File: src/rtl/uart_tx_port_pkg.sv
// Shared definitions for the memory-mapped UART transmitter:
// register map, STATUS bit layout and serializer states.
package uart_tx_port_pkg;

   localparam logic [1:0] REG_DATA   = 2'd0;
   localparam logic [1:0] REG_STATUS = 2'd1;
   localparam logic [1:0] REG_BAUD   = 2'd2;
   localparam logic [1:0] REG_CTRL   = 2'd3;

   localparam int ST_BUSY  = 0;
   localparam int ST_FULL  = 1;
   localparam int ST_EMPTY = 2;
   localparam int ST_OVF   = 3;
   localparam int ST_CNT   = 4;
   localparam int ST_CNT_W = 4;

   localparam int FRAME_BITS = 8;

   typedef enum logic [1:0] {
      S_IDLE,
      S_START,
      S_DATA,
      S_STOP
   } tx_state_t;

endpackage

File: src/rtl/uart_tx_port_byte_fifo.sv
// Byte-wide synchronous FIFO; pushes while full are dropped,
// pops while empty are ignored, head is read from registered storage.
module byte_fifo
   import uart_tx_port_pkg::*;
#(
   parameter int DEPTH = 4
) (
   input  logic                     clk,
   input  logic                     rst,
   input  logic                     push,
   input  logic [7:0]               din,
   input  logic                     pop,
   output logic [7:0]               head,
   output logic                     full,
   output logic                     empty,
   output logic [$clog2(DEPTH):0]   count
);

   localparam int AW = $clog2(DEPTH);
   localparam logic [AW:0] FULL_CNT = (AW + 1)'(DEPTH);

   logic [7:0]    mem [DEPTH];
   logic [AW-1:0] wr_ptr;
   logic [AW-1:0] rd_ptr;
   logic          do_push;
   logic          do_pop;

   assign full    = (count == FULL_CNT);
   assign empty   = (count == '0);
   assign do_push = push && !full;
   assign do_pop  = pop && !empty;
   assign head    = mem[rd_ptr];

   always_ff @(posedge clk) begin
      if (do_push) begin
         mem[wr_ptr] <= din;
      end
   end

   always_ff @(posedge clk) begin
      if (rst) begin
         wr_ptr <= '0;
         rd_ptr <= '0;
         count  <= '0;
      end else begin
         if (do_push) begin
            wr_ptr <= wr_ptr + 1'b1;
         end
         if (do_pop) begin
            rd_ptr <= rd_ptr + 1'b1;
         end
         case ({do_push, do_pop})
            2'b10:   count <= count + 1'b1;
            2'b01:   count <= count - 1'b1;
            default: count <= count;
         endcase
      end
   end

endmodule

File: src/rtl/uart_tx_port.sv
// Bus-attached 8N1 transmitter: register decode, config,
// bit timer and serializer FSM draining a byte FIFO onto tx.
module uart_tx_port
   import uart_tx_port_pkg::*;
#(
   parameter int          FIFO_DEPTH = 4,
   parameter logic [15:0] DIV_RESET  = 16'd433
) (
   input  logic        clk,
   input  logic        rst,
   input  logic [31:0] addr,
   input  logic        cs,
   input  logic        wr_rd,
   input  logic [31:0] data_bus_write,
   output logic [31:0] data_bus_read,
   output logic        tx
);

   localparam int CW = $clog2(FIFO_DEPTH) + 1;
   localparam logic [2:0] LAST_BIT = 3'(FRAME_BITS - 1);

   logic [1:0]    sel;
   logic          bus_wr;
   logic          bus_rd;
   logic [15:0]   divisor;
   logic [15:0]   period_div;
   logic [15:0]   bit_tmr;
   logic          enable;
   logic          overflow;
   tx_state_t     state;
   logic [7:0]    shift;
   logic [2:0]    bit_cnt;
   logic          bit_end;
   logic          busy;
   logic [31:0]   status;

   logic          fifo_push;
   logic          fifo_pop;
   logic          fifo_full;
   logic          fifo_empty;
   logic [7:0]    fifo_head;
   logic [CW-1:0] fifo_count;

   logic          unused_bits;

   assign sel    = addr[3:2];
   assign bus_wr = cs && wr_rd;
   assign bus_rd = cs && !wr_rd;

   assign unused_bits = ^{addr[31:4], addr[1:0],
                          data_bus_write[31:16]};

   assign fifo_push = bus_wr && (sel == REG_DATA);
   assign bit_end   = (bit_tmr == period_div);
   assign busy      = (state != S_IDLE) || !fifo_empty;

   // A pop happens only where the FSM loads a new frame.
   assign fifo_pop = enable && !fifo_empty &&
                     ((state == S_IDLE) ||
                      ((state == S_STOP) && bit_end));

   byte_fifo #(
      .DEPTH (FIFO_DEPTH)
   ) u_fifo (
      .clk   (clk),
      .rst   (rst),
      .push  (fifo_push),
      .din   (data_bus_write[7:0]),
      .pop   (fifo_pop),
      .head  (fifo_head),
      .full  (fifo_full),
      .empty (fifo_empty),
      .count (fifo_count)
   );

   always_ff @(posedge clk) begin
      if (rst) begin
         divisor  <= DIV_RESET;
         enable   <= 1'b1;
         overflow <= 1'b0;
      end else begin
         if (bus_wr) begin
            unique case (1'b1)
               sel == REG_DATA:   ;
               sel == REG_STATUS: overflow <= 1'b0;
               sel == REG_BAUD:   divisor <= data_bus_write[15:0];
               sel == REG_CTRL:   enable <= data_bus_write[0];
            endcase
         end
         if (fifo_push && fifo_full) begin
            overflow <= 1'b1;
         end
      end
   end

   always_comb begin
      status                   = '0;
      status[ST_BUSY]          = busy;
      status[ST_FULL]          = fifo_full;
      status[ST_EMPTY]         = fifo_empty;
      status[ST_OVF]           = overflow;
      status[ST_CNT+:ST_CNT_W] = ST_CNT_W'(fifo_count);
   end

   always_comb begin
      data_bus_read = '0;
      if (bus_rd) begin
         unique case (1'b1)
            sel == REG_DATA:   data_bus_read = '0;
            sel == REG_STATUS: data_bus_read = status;
            sel == REG_BAUD:   data_bus_read = {16'h0, divisor};
            sel == REG_CTRL:   data_bus_read = {31'h0, enable};
         endcase
      end
   end

   // period_div is captured at every bit start so a BAUD write
   // only takes effect from the following bit period.
   always_ff @(posedge clk) begin
      if (rst) begin
         state      <= S_IDLE;
         tx         <= 1'b1;
         bit_tmr    <= '0;
         bit_cnt    <= '0;
         shift      <= '0;
         period_div <= DIV_RESET;
      end else begin
         unique case (state)
            S_IDLE: begin
               tx <= 1'b1;
               if (fifo_pop) begin
                  shift      <= fifo_head;
                  state      <= S_START;
                  tx         <= 1'b0;
                  bit_tmr    <= '0;
                  period_div <= divisor;
               end
            end
            S_START: begin
               if (bit_end) begin
                  state      <= S_DATA;
                  tx         <= shift[0];
                  bit_cnt    <= '0;
                  bit_tmr    <= '0;
                  period_div <= divisor;
               end else begin
                  bit_tmr <= bit_tmr + 1'b1;
               end
            end
            S_DATA: begin
               if (bit_end) begin
                  bit_tmr    <= '0;
                  period_div <= divisor;
                  if (bit_cnt == LAST_BIT) begin
                     state <= S_STOP;
                     tx    <= 1'b1;
                  end else begin
                     shift   <= {1'b0, shift[7:1]};
                     tx      <= shift[1];
                     bit_cnt <= bit_cnt + 1'b1;
                  end
               end else begin
                  bit_tmr <= bit_tmr + 1'b1;
               end
            end
            S_STOP: begin
               if (bit_end) begin
                  bit_tmr    <= '0;
                  period_div <= divisor;
                  if (fifo_pop) begin
                     shift <= fifo_head;
                     state <= S_START;
                     tx    <= 1'b0;
                  end else begin
                     state <= S_IDLE;
                  end
               end else begin
                  bit_tmr <= bit_tmr + 1'b1;
               end
            end
         endcase
      end
   end

endmodule
File: config.mk
export PLATFORM = ihp-sg13g2
export DESIGN_NAME = uart_tx_port
export DESIGN_NICKNAME = d
export VERILOG_FILES = /design/src/rtl/uart_tx_port_pkg.sv /design/src/rtl/uart_tx_port_byte_fifo.sv /design/src/rtl/uart_tx_port.sv
export SDC_FILE = /design/constraint.sdc
export NUM_CORES = 1
export LEC_CHECK = 0
export ABC_AREA = 1
export BUFFER_PORTS_ARGS = -buffer_cell sg13g2_buf_1
export CAP_MARGIN = 0
export CORE_MARGIN = 20
export CORE_UTILIZATION = 33
export CTS_BUF_LIST = sg13g2_buf_4 sg13g2_buf_8
export DETAILED_ROUTE_END_ITERATION = 8
export GPL_TIMING_DRIVEN = 0
export PLACE_DENSITY = 0.59
export REMOVE_ABC_BUFFERS = 1
export SLEW_MARGIN = 20
export SYNTH_ARGS = -nofsm -noshare
export SYNTH_HDL_FRONTEND = slang
export SYNTH_SLANG_ARGS = --single-unit
export TNS_END_PERCENT = 100
File: constraint.sdc
create_clock -name clk -period 3.25 [get_ports clk]
set_clock_uncertainty 0.15 [all_clocks]
set_input_delay 0 -clock clk [delete_from_list [all_inputs] [get_ports clk]]
set_output_delay 0 -clock clk [all_outputs]
set_load 0.1 [all_outputs]
# Word level (Yosys, flattened, before mapping)
# Memories as Yosys holds them, arrays and structs flattened. A register that Yosys moved wholly into a read port is not among the register bits.
# Index checks and enable logic that the tools add are counted.
[totals]
regBits = 71
latch_bits = 0
ramBits = 32
mem_bits_ro = 0
in_bits = 68
output_inout_bits = 33
wordCells = 114
n_memories = 1
[classes]
n_addsub = 6
mul = 0
n_div = 0
order_cmp = 0
eq_ne = 20
n_shift = 0
n_mux = 40
bitwise_logic = 3
n_reduce_logical = 32
[mem_list]
columns = ["memory", "words", "width", "read_ports", "rd_ports_with_merged_regs", "wr", "line", "text"]
rows = [
  ["u_fifo.mem", 4, 8, 1, 1, 1, "uart_tx_port_byte_fifo.sv:22", "logic [7:0] mem [DEPTH];"],
]
[ops]
columns = ["op", "count"]
rows = [
  ["32-bit case mux with 4 select lines", 1],
  ["16-bit 2-to-1 mux", 4],
  ["16-bit case mux with 2 select lines", 2],
  ["32-bit 2-to-1 mux", 1],
  ["8-bit 2-to-1 mux", 4],
  ["8-bit case mux with 3 select lines", 1],
  ["16-bit by 1-bit adder with 16-bit output (second input constant)", 1],
  ["16-bit equality test", 1],
  ["4-bit AND reduction", 4],
  ["2-bit 2-to-1 mux", 7],
  ["1-bit 2-to-1 mux", 13],
  ["3-bit case mux with 2 select lines", 2],
  ["2-bit equality test (second input constant)", 5],
  ["2-bit inequality test (second input constant)", 5],
  ["5-bit AND reduction", 2],
  ["2-bit nonzero test", 5],
  ["1-bit logical AND", 9],
  ["3-bit 2-to-1 mux", 3],
  ["2-bit by 1-bit inequality test with 1-bit output (second input constant)", 4],
  ["2-bit case mux with 4 select lines", 1],
  ["3-bit by 1-bit adder with 3-bit output (second input constant)", 2],
  ["2-bit by 1-bit equality test with 1-bit output (second input constant)", 3],
  ["3-bit equality test (second input constant)", 2],
  ["2-bit by 1-bit adder with 2-bit output (second input constant)", 2],
  ["11 further kinds", 17],
]

# Logic depth before layout (Yosys ltp)
# Gate-level depths: netlist of run 1.
[depth]
depth_word = 7
ltp_mapped = 13
ltp_nobuf = 12

# Modules after synthesis
# From an unflattened synthesis of run 1, not the netlist that was laid out.
[unflattened]
cells_unflattened = 630
area_unflattened_um2 = 9595.6
[modules_own_cells]
columns = ["module", "n_inst", "cells_per_inst", "area_per_inst_um2", "seq_area_each_um2"]
rows = [
  ["uart_tx_port", 1, 411, 6050.6, 3135.3],
  ["byte_fifo", 1, 219, 3545.0, 2008.5],
]

# Worst setup path before layout of run 1
# OpenSTA, ideal clock, no wires.
[synth_path]
path_type = "input-to-output"
startpoint = "input port wr_rd"
endpoint = "output port data_bus_read[12]"
t_arrival_ns = 1.282
required_ns = 3.100
slack_ns = 1.818
stages = 4
path_buffers = 2
path_cell_list = "nand2b_1 buf_1 buf_1 nor3_1"
[synth_between]
elab_chain_cells = 3
[synth_rtl]
columns = ["element", "line", "text"]
rows = [
  ["from (decl)", "uart_tx_port.sv:13", "input logic wr_rd,"],
  ["1-bit logical NOT", "uart_tx_port.sv:48", "assign bus_rd = cs && !wr_rd;"],
  ["1-bit logical AND", "uart_tx_port.sv:48", ""],
  ["32-bit 2-to-1 mux", "uart_tx_port.sv:107", "if (bus_rd) begin"],
  ["to (decl)", "uart_tx_port.sv:15", "output logic [31:0] data_bus_read,"],
]
# Every way passes these cells.

# Worst setup path in the final report of run 1
[layout_path]
startpoint = "register bit_tmr[1]"
endpoint = "register shift[5]"
[layout_between]
elab_chain_cells = 7
elab_cells_between_ends = 10
cone_classes = "eq/ne (3); mux (3); reduce/logical (4)"
[layout_rtl]
columns = ["element", "line", "text"]
rows = [
  ["from (decl)", "uart_tx_port.sv:27", "logic [15:0] bit_tmr;"],
  ["from (signal assigned)", "uart_tx_port.sv:147", "bit_tmr <= bit_tmr + 1'b1;"],
  ["from (signal assigned)", "uart_tx_port.sv:163", "bit_tmr <= bit_tmr + 1'b1;"],
  ["from (signal assigned)", "uart_tx_port.sv:178", "bit_tmr <= bit_tmr + 1'b1;"],
  ["16-bit equality test (*)", "uart_tx_port.sv:54", "assign bit_end = (bit_tmr == period_div);"],
  ["1-bit logical AND", "uart_tx_port.sv:60", "((state == S_STOP) && bit_end));"],
  ["1-bit logical OR", "uart_tx_port.sv:59", "((state == S_IDLE) ||"],
  ["1-bit logical AND", "uart_tx_port.sv:58", "assign fifo_pop = enable && !fifo_empty &&"],
  ["8-bit 2-to-1 mux (2 in a row)", "-", ""],
  ["8-bit case mux with 3 select lines", "-", ""],
  ["to (signal assigned)", "uart_tx_port.sv:132", "shift <= fifo_head;"],
  ["to (signal assigned)", "uart_tx_port.sv:158", "shift <= {1'b0, shift[7:1]};"],
  ["to (signal assigned)", "uart_tx_port.sv:171", "shift <= fifo_head;"],
  ["to (decl)", "uart_tx_port.sv:31", "logic [7:0] shift;"],
]
# Mark *: on every way between the ends. The rest lies on a longest branch, timed or not. The select of a mux whose other input is x is not followed.
# A chain may end at the register's enable or synchronous reset.

==> impl_metrics.py, run 1 <==
metrics = {
    "timing": {
        "holdWs_ns": 0.02978,
        "tightest_slew_ns": 0.4442,
        "max_freq_ghz": 0.5036,
        "relSlewSlack_pct": 82.29,
        "rsz0062_at_grt": "false",
        "layout_min_cycle_time_ns": 1.986,
        "fin_setup_tns_ns": 0,
        "setup_viol": 0,
        "drv_fanout": 1,
        "period_share_pct": 61.10,
        "finalHoldViolations": 0,
        "slew_violations": 0,
    },
    "synthesis": {
        "synth_cells": 621,
        "yosys_warnings": 1,
        "ys_ff_latch": 105,
        "postSynthAreaPerCell_sq_um": 15.45,
        "synth_seq_area_share_pct": 53.61,
        "syn_area_sq_mm": 0.009595,
        "yosysUniqueCellTypes": 31,
    },
    "global_routing": {
        "grt_pass1_vias": 4377,
        "grt_max_degree": 17,
        "antenna_found_initial": 0,
        "overflow": 0,
        "grt.total_usage_pct": 5.491,
        "grt_pass1_wl_mm": 27.48,
    },
    "setup_path": {
        "startpoint_type": "register",
        "cp.arrival_ns": 1.94,
        "critical_path_class": "register to register",
        "end_kind": "register",
        "cp_num_buf_inv": 3,
        "critPathMaxStageDelay_ns": 0.21,
        "crit_fanout": 8,
        "crit_chain": "xor2_1 -> nor2_1 -> nand2_1 -> nor2_2 -> nand2_2 -> nand2_2 -> nand3_1 -> buf_1 -> nand2_2 -> buf_1 -> buf_1 -> o21ai_1 -> a21oi_1",
        "crit_family": "simple AND/OR/NAND/NOR gates",
        "worstPathRequired_ns": 3.20,
        "crit_path_top_delay_cell": "dfrbpq_1",
    },
    "finish": {
        "nNetsFinal": 892,
        "final_cell_mix": "dfrbpq_1, tiehi, o21ai_1",
        "finalNonFillerCells": 829,
        "area_growth_pct": 19.72,
        "multi_input_area_sq_mm": 0.003612,
        "fin_util_pct": 40.65,
        "seqCellArea_sq_mm": 0.005144,
        "antenna_cells": 0,
        "drive_gt1_share_pct": 5.428,
        "fillers": 1787,
    },
    "die": {
        "placementRows": 44,
        "die_area_sq_mm": 0.04431,
        "fp.dieH_um": 210.5,
        "start_util_pct": 33.95,
        "io_pins": 101,
        "core-area_sq_mm": 0.02826,
        "n_tap_cell": 0,
        "fp.dieW_um": 210.5,
    },
    "pwr": {
        "power.density_mw_per_mm2": 319.5,
        "p_leak_nw": 1091,
        "vdd_drop_max_v": 0.008487,
    },
    "drt": {
        "wirelength_mm": 17.74,
        "ant_nets": 0,
        "vias_per_cell": 5.209,
        "first_pass_iters": 4,
        "vias": 4318,
        "drc": 0,
        "drtIter0Drc": 221,
        "wire_per_inst_um": 21.40,
    },
    "clock_tree": {
        "clock_path_buffers": 2,
        "cts.clk_slew.worst_paths_ns": 0.04,
        "postCtsSetupBuffers": 0,
        "cts_sinks": 105,
        "clk_latency_ns": 0.24,
        "root_buffer": "buf_8",
        "cts_tree": "built",
        "h-tree-depth": 4,
        "cts_made_buffers": 17,
    },
    "outcome": {
        "violations": "max-fanout violations",
        "status": "finished, violations left",
    },
    "placement": {
        "dp.cells": 782,
        "place_congestion": 0.4697,
        "hpwlAfterDp_mm": 14.00,
        "numPortBuffers": 38,
    },
    "run": {
        "drv_cap": 0,
    },
    "min_path": {
        "hp-class": "input pin to register",
    },
}
-- registers in the layout, summed over array words and instances, names as in the netlist, named ones only --
signal and flops:
overflow 1, u_fifo.rd_ptr 2, period_div 16, state 2, enable 1, u_fifo.mem 32
bit_cnt 3, bit_tmr 16, shift 8, tx 1, u_fifo.count 3, divisor 16
u_fifo.wr_ptr 2
-- report_power, final --
group	total [mW]	switching [mW]	internal, mW
Combinational	0.843	0.558	0.285
Sequential	2.13	0.0885	2.04
Clock	0.703	0.314	0.388
-- kinds of logic after synthesis --
logic type | count (synthesis) | synth area share, %
xor+xnor | 17 | 2.572
buf+inv | 118 | 8.586
flops | 105 | 53.61
simple gates | 207 | 17.91
mux | 2 | 0.3782
other cells | 2 | 0.1513
compound gates | 170 | 16.79
-- metrics by stage --
step           cell area, sq um  worst slack [ns]  power [mW]
6_report                  11490             1.264       3.671
3_5_place_dp              10670             1.272       2.971
3_3_place_gp              10350             1.145       2.900
2_1_floorplan             10070             1.740       2.711
4_1_cts                   11490             1.246       3.696
5_1_grt                   11490             1.039       3.860
-- layer usage --
layer | wire length (um) | GRT usage (%) | share of wire, %
Metal3 | 7584 | 8.525 | 43
Metal4 | 262 | 0 | 1.5
Metal2 | 9895 | 14.05 | 56
Metal5 | 0 | 0 | 0
-- worst reg2reg max path: stages, from the launching register on --
cell      delay, ns
dfrbpq_1       0.21
xor2_1         0.11
nor2_1         0.12
nand2_1        0.09
nor2_2         0.06
nand2_2        0.11
nand2_2        0.11
nand3_1        0.10
buf_1          0.18
nand2_2        0.06
buf_1          0.17
buf_1          0.20
o21ai_1        0.09
a21oi_1        0.08
-- worst paths after layout --
check,cells past startpoint,from,to,slack (ns)
setup / recovery,13,bit_tmr[1],shift[5],1.26
hold / removal,6,cs,overflow,0.03
setup reg to reg,13,bit_tmr[1],shift[5],1.26
hold reg to reg,2,u_fifo.mem[1][5],u_fifo.mem[1][5],0.14
-- cell usage after synthesis --
library cell / number / share of area, %
dfrbpq_1: 105 / 54
nand2b_2: 1 / 0.15
buf_1: 28 / 2.1
nor3_2: 3 / 0.51
nand2_2: 9 / 1.0
nand2b_1: 8 / 0.76
nor3_1: 31 / 2.9
nand3_1: 12 / 1.1
buf_2: 4 / 0.38
a22oi_1: 14 / 1.6
nor2b_1: 5 / 0.47
and2_1: 4 / 0.38
nor2_2: 7 / 0.79
nor2_1: 56 / 4.2
xor2_1: 16 / 2.4
buf_4: 7 / 1.1
nand4_1: 4 / 0.45
tiehi: 1 / 0.076
buf_8: 2 / 0.49
a21oi_1: 59 / 5.6
nand2_1: 67 / 5.1
o21ai_1: 87 / 8.2
a21oi_2: 3 / 0.45
inv_1: 72 / 4.1
inv_4: 2 / 0.23
a221oi_1: 1 / 0.15
a21o_1: 6 / 0.79
xnor2_1: 1 / 0.15
tielo: 1 / 0.076
mux2_1: 2 / 0.38
inv_2: 3 / 0.23
-- final cells by class --
type / count / share of cell area (%)
sequential: 105 / 44.78
multi-input combinational: 396 / 31.45
timing repair buffer: 106 / 8.514
tie: 121 / 7.645
inverter: 77 / 3.791
clock buffer: 17 / 3.491
clock inverter: 7 / 0.3317
-- what timing repair did --
item	4_1_cts	5_1_grt
endpoints found under the hold margin	53	0
hold buffers	23	0
gates resized for setup	0	0
No activity file was read; power rests on OpenSTA's default activity.
==> inputs of run 2 (changes only) <==
--- a/config.mk
+++ b/config.mk
@@ -13,7 +13,7 @@
 export CTS_BUF_LIST = sg13g2_buf_4 sg13g2_buf_8
 export DETAILED_ROUTE_END_ITERATION = 8
 export GPL_TIMING_DRIVEN = 0
-export PLACE_DENSITY = 0.59
+export PLACE_DENSITY = 0.61
 export REMOVE_ABC_BUFFERS = 1
 export SLEW_MARGIN = 20
 export SYNTH_ARGS = -nofsm -noshare
==> constraint.sdc (replaced) <==
create_clock -name clk -period 1.8 [get_ports clk]
set_clock_uncertainty 0.15 [all_clocks]
set_input_delay 0 -clock clk [delete_from_list [all_inputs] [get_ports clk]]
set_output_delay 0 -clock clk [all_outputs]
set_load 0.1 [all_outputs]
==> impl_metrics.py, run 2 (synthesis results as in run 1) <==
metrics = {
    "setup_path": {
        "cp.arrival_ns": 1.60,
        "cp_num_buf_inv": 5,
        "crit_path_top_delay_cell": "dfrbpq_1",
        "regToRegEndpoint": "bit_tmr[14]",
        "crit_family": "buffers and inverters",
        "end_kind": "register",
        "critPathMaxStageDelay_ns": 0.21,
        "critPathMostFrequentCell": "buf_4",
        "reg2reg_slack_ns": 0.14,
        "worst_r2r_path_depth": 11,
        "startpoint_type": "register",
        "r2r-start": "u_fifo.count[0]",
        "critical_path_class": "register to register",
        "crit_chain": "nor2_2 -> nand2_2 -> a21oi_2 -> inv_1 -> nand2_2 -> buf_4 -> buf_4 -> nand2_2 -> buf_4 -> buf_4 -> nor3_1",
        "worstPathRequired_ns": 1.75,
        "crit_fanout": 8,
    },
    "global_routing": {
        "grt_max_degree": 17,
        "overflow": 0,
        "antenna_found_initial": 0,
        "grt_pass1_vias": 4354,
        "grt_pass1_wl_mm": 28.04,
        "grt.total_usage_pct": 5.536,
    },
    "die": {
        "core-area_sq_mm": 0.02826,
        "n_tap_cell": 0,
        "fp.dieW_um": 210.5,
        "start_util_pct": 33.95,
        "io_pins": 101,
        "fp.dieH_um": 210.5,
        "die_area_sq_mm": 0.04431,
        "placementRows": 44,
    },
    "placement": {
        "hpwlAfterDp_mm": 13.96,
        "numPortBuffers": 38,
        "place_area_sq_mm": 0.01067,
        "dp.cells": 781,
        "place_congestion": 0.4709,
    },
    "finish": {
        "drive_gt1_share_pct": 6.563,
        "final_cell_mix": "dfrbpq_1, tiehi, o21ai_1",
        "top_register": "u_fifo.mem",
        "largest_reg_flops": 32,
        "antenna_cells": 0,
        "nNetsFinal": 901,
        "area_growth_pct": 20.84,
        "finalNonFillerCells": 838,
        "fin_area_sq_mm": 0.01159,
    },
    "timing": {
        "relSlewSlack_pct": 82.23,
        "finalHoldViolations": 0,
        "rsz0062_at_grt": "false",
        "layout_min_cycle_time_ns": 1.656,
        "period_share_pct": 92.01,
        "tightest_slew_ns": 0.4455,
        "slew_violations": 0,
        "fin_setup_tns_ns": 0,
        "max_freq_ghz": 0.6038,
        "drv_fanout": 1,
        "setup_viol": 0,
    },
    "min_path": {
        "hp-class": "register to register",
        "hold_depth": 2,
        "hold_start": "u_fifo.mem[1][4]",
        "worstHoldEndpoint": "u_fifo.mem[1][4]",
    },
    "outcome": {
        "status": "finished, violations left",
        "violations": "max-fanout violations",
    },
    "drt": {
        "ant_nets": 0,
        "vias": 4328,
        "wirelength_mm": 17.99,
        "drc": 0,
        "wire_per_inst_um": 21.46,
        "first_pass_iters": 4,
        "vias_per_cell": 5.165,
        "drtIter0Drc": 237,
    },
    "pwr": {
        "power_frac_seq_pct": 56.7,
        "swShare_pct": 26.17,
        "power.density_mw_per_mm2": 584.1,
        "clock_power_share_pct": 19.0,
        "vdd_drop_max_v": 0.01025,
        "combPwrFrac_pct": 24.3,
        "power.internal_mw": 4.999,
        "p_leak_nw": 1086,
        "p_switching_mw": 1.772,
    },
    "clock_tree": {
        "cts_sinks": 105,
        "clock_path_buffers": 2,
        "cts.clk_slew.worst_paths_ns": 0.04,
        "h-tree-depth": 4,
        "clk_latency_ns": 0.23,
        "root_buffer": "buf_8",
        "cts_tree": "built",
        "cts_made_buffers": 17,
    },
    "run": {
        "drv_cap": 0,
    },
}
run 2: what timing repair did:
action | in CTS | in global routing
setup buffers | 3 | 9
pin swaps | 1 | 2
endpoints found under the setup margin | 20 | 24
endpoints found under the hold margin | 50 | 0
resized for setup | 12 | 5
hold buffers | 21 | 0
run 2: how the worst max path moves through the flow:
stage,from,end,slack [ns],depth (start not counted)
2_1_floorplan,bit_tmr[5],shift[6],0.29,10
3_3_place_gp,rst,bit_tmr[14],-0.31,4
3_5_place_dp,u_fifo.count[0],bit_tmr[14],-0.33,11
4_1_cts,bit_tmr[1],bit_tmr[14],0.03,13
5_1_grt,bit_tmr[9],bit_tmr[14],0.008,13
6_report,u_fifo.count[0],bit_tmr[14],0.14,11
run 2: cell type report:
type | count | area [sq um]
clock inverters | 7 | 38.10
multi-input cells | 396 | 3620
fillers | 1779 | 16670
tie cells | 121 | 878.2
repair buffers | 115 | 1078
flip-flops and latches | 105 | 5144
clock buffers | 17 | 401.0
inverters | 77 | 435.5
run 2: power by group through the flow:
stage | logic (mW) | registers, mW | clock network (mW)
2_1_floorplan | 1.02 | 3.87 | 0
3_3_place_gp | 1.31 | 3.91 | 0
3_5_place_dp | 1.47 | 3.88 | 0
5_1_grt | 1.84 | 3.87 | 1.40
6_report | 1.65 | 3.84 | 1.28
4_1_cts | 1.58 | 3.84 | 1.31
run 2: worst register-to-register path, stage by stage, from the launching register on:
cell and delay [ns]:
dfrbpq_1 0.21, nor2_2 0.14, nand2_2 0.11, a21oi_2 0.10, inv_1 0.08, nand2_2 0.06, buf_4 0.12, buf_4 0.13
nand2_2 0.08, buf_4 0.12, buf_4 0.10, nor3_1 0.12
run 2: stage by stage:
stage	total power, mW	util, %	setup WS, ns	hold WS, ns
CTS	6.734	40.72	0.02811	0.1422
global placement	5.220	36.61	-0.3118	0.03870
floorplan	4.894	-	0.2901	-0.09728
global route	7.104	41.02	0.008320	0.1523
finish	6.772	41.02	0.1438	0.1413
detailed placement	5.342	37.74	-0.3344	0.04266
run 2: routing by layer:
layer | up-vias | wire [um] | GRT usage, %
Metal5 | - | 0 | 0
Metal4 | 0 | 445 | 0
Metal3 | 60 | 7624 | 8.509
Metal2 | 1852 | 9915 | 14.28
Metal1 | 2416 | - | -
==> inputs of run 3 (changes only) <==
--- a/config.mk
+++ b/config.mk
@@ -11,10 +11,12 @@
 export CORE_MARGIN = 20
 export CORE_UTILIZATION = 33
 export CTS_BUF_LIST = sg13g2_buf_4 sg13g2_buf_8
+export CTS_CLUSTER_SIZE = 7
 export DETAILED_ROUTE_END_ITERATION = 8
 export GPL_TIMING_DRIVEN = 0
-export PLACE_DENSITY = 0.61
+export PLACE_DENSITY = 0.59
 export REMOVE_ABC_BUFFERS = 1
+export SKIP_CTS_REPAIR_TIMING = 1
 export SLEW_MARGIN = 20
 export SYNTH_ARGS = -nofsm -noshare
 export SYNTH_HDL_FRONTEND = slang
==> constraint.sdc (replaced) <==
create_clock -name clk -period 1.86 [get_ports clk]
set_clock_uncertainty 0.15 [all_clocks]
set_input_delay 0 -clock clk [delete_from_list [all_inputs] [get_ports clk]]
set_output_delay 0 -clock clk [all_outputs]
set_load 0.1 [all_outputs]
==> impl_metrics.py, run 3 (synthesis results as in run 1) <==
metrics = {
    "outcome": {
        "status": "finished, violations left",
        "violations": "max-fanout violations",
    },
    "setup_path": {
        "critical_path_class": "register to register",
        "startpoint": "bit_tmr[1]",
        "cp.arrival_ns": 1.67,
        "startpoint_type": "register",
        "crit_chain": "xor2_1 -> nor2_1 -> nand2_1 -> nor2_2 -> nand2_2 -> nand2_2 -> nand3_1 -> buf_4 -> nand2_2 -> buf_4 -> buf_4 -> o21ai_1 -> a21oi_1",
        "path_depth": 13,
        "end_kind": "register",
        "worstPathRequired_ns": 1.81,
        "r2r-start": "bit_tmr[1]",
        "critPathMaxStageDelay_ns": 0.21,
        "cp_num_buf_inv": 3,
        "crit_family": "simple AND/OR/NAND/NOR gates",
        "crit_fanout": 8,
        "crit_path_top_delay_cell": "dfrbpq_1",
        "worst_r2r_path_depth": 13,
        "reg2reg_slack_ns": 0.15,
    },
    "global_routing": {
        "grt_pass1_vias": 4298,
        "grt_max_degree": 17,
        "grt_pass1_wl_mm": 27.17,
        "grt.total_usage_pct": 5.440,
        "grt_use_metal2_pct": 13.87,
        "antenna_found_initial": 0,
        "grtUsagemetal4_pct": 0,
        "top_usage_layer": "Metal2",
        "overflow": 0,
        "grt.metal3_usage_pct": 8.486,
    },
    "finish": {
        "seqCellArea_sq_mm": 0.005144,
        "largest_reg_flops": 32,
        "final_cell_mix": "dfrbpq_1, tiehi, o21ai_1",
        "fillers": 1777,
        "fin_area_sq_mm": 0.01155,
        "area_growth_pct": 20.37,
        "antenna_cells": 0,
        "nNetsFinal": 896,
        "multi_input_area_sq_mm": 0.003616,
        "top_register": "u_fifo.mem",
        "drive_gt1_share_pct": 6.363,
    },
    "clock_tree": {
        "clk_latency_ns": 0.24,
        "cts_tree": "built",
        "cts_sinks": 105,
        "cts_made_buffers": 17,
        "h-tree-depth": 4,
        "clock_path_buffers": 2,
        "root_buffer": "buf_8",
        "cts.clk_slew.worst_paths_ns": 0.03,
    },
    "timing": {
        "period_share_pct": 92.15,
        "tightest_slew_ns": 0.4433,
        "finalHoldViolations": 0,
        "post-route-worst-setup-slack_ns": 0.1460,
        "slew_violations": 0,
        "max_freq_ghz": 0.5834,
        "drv_fanout": 1,
        "layout_min_cycle_time_ns": 1.714,
        "relSlewSlack_pct": 82.32,
        "setup_viol": 0,
    },
    "placement": {
        "place_area_sq_mm": 0.01067,
        "numPortBuffers": 38,
        "hpwlAfterDp_mm": 14.00,
        "place_worst_setup_slack_ns": -0.1180,
        "place_congestion": 0.4697,
    },
    "die": {
        "placementRows": 44,
        "n_tap_cell": 0,
        "fp.dieW_um": 210.5,
        "io_pins": 101,
        "fp.dieH_um": 210.5,
        "die_area_sq_mm": 0.04431,
        "start_util_pct": 33.95,
        "core-area_sq_mm": 0.02826,
    },
    "pwr": {
        "vdd_drop_max_v": 0.01388,
        "p_leak_nw": 1090,
        "power.density_mw_per_mm2": 561.0,
    },
    "min_path": {
        "hold_depth": 6,
        "hp-class": "input pin to register",
        "hold_start": "addr[2]",
    },
    "drt": {
        "drc": 0,
        "drtIter0Drc": 233,
        "wirelength_mm": 17.90,
        "wire_per_inst_um": 21.49,
        "vias_per_cell": 5.258,
        "ant_nets": 0,
        "vias": 4380,
        "first_pass_iters": 4,
    },
    "run": {
        "drv_cap": 0,
    },
}
[run 3: changes by cell type in the layout (fill, tap and decap cells not counted)]
| cell | delta |
|---|---|
| buf_1 | -6 |
| buf_4 | -4 |
| buf_2 | +3 |
| dlygate4sd3_1 | +2 |
| nor2_1 | +1 |
| nor2_2 | -1 |
[run 3: worst min-delay path, stage by stage]
cell     delay, ns
buf_1         0.09
nor2_1        0.06
nand2_2       0.08
inv_4         0.04
nor2_1        0.06
nor3_1        0.05
[run 3: cell type report]
type | count | share of cell area (%)
inverter | 77 | 3.771
tie | 121 | 7.604
timing repair buffer | 110 | 8.971
clock buffer | 17 | 3.472
sequential | 105 | 44.54
clock inverter | 7 | 0.3299
multi-input combinational | 396 | 31.31
[run 3: where the power goes]
group          total, mW  switching (mW)  internal, mW
sequential          3.71           0.155          3.56
clock               1.22           0.545         0.678
combinational       1.54           0.987         0.554
total               6.48            1.69          4.79
[run 3: worst paths after layout]
check	end
min	u_fifo.wr_ptr[0]
max reg2reg	shift[5]
min reg2reg	u_fifo.mem[1][5]
max	shift[5]
[run 3: per-layer routing]
metal	wire length [um]	vias up	part of all wire, %
Metal2	9968	1903	56
Metal5	0	-	0
Metal1	-	2407	-
Metal3	7592	70	42
Metal4	337	0	1.9
[run 3: metrics by stage]
step	hold slack (ns)	TNS (ns)	power, mW	std cells	utilization, %
after floorplan	-0.09728	0	4.737	699	-
after global placement	0.04373	-4.455	5.067	737	36.61
after detailed placement	0.04824	-1.398	5.190	782	37.76
after CTS	-0.2140	-1.668	6.429	806	39.32
after global routing	0.07300	-0.02504	6.815	833	40.86
final	0.04464	0	6.479	833	40.86
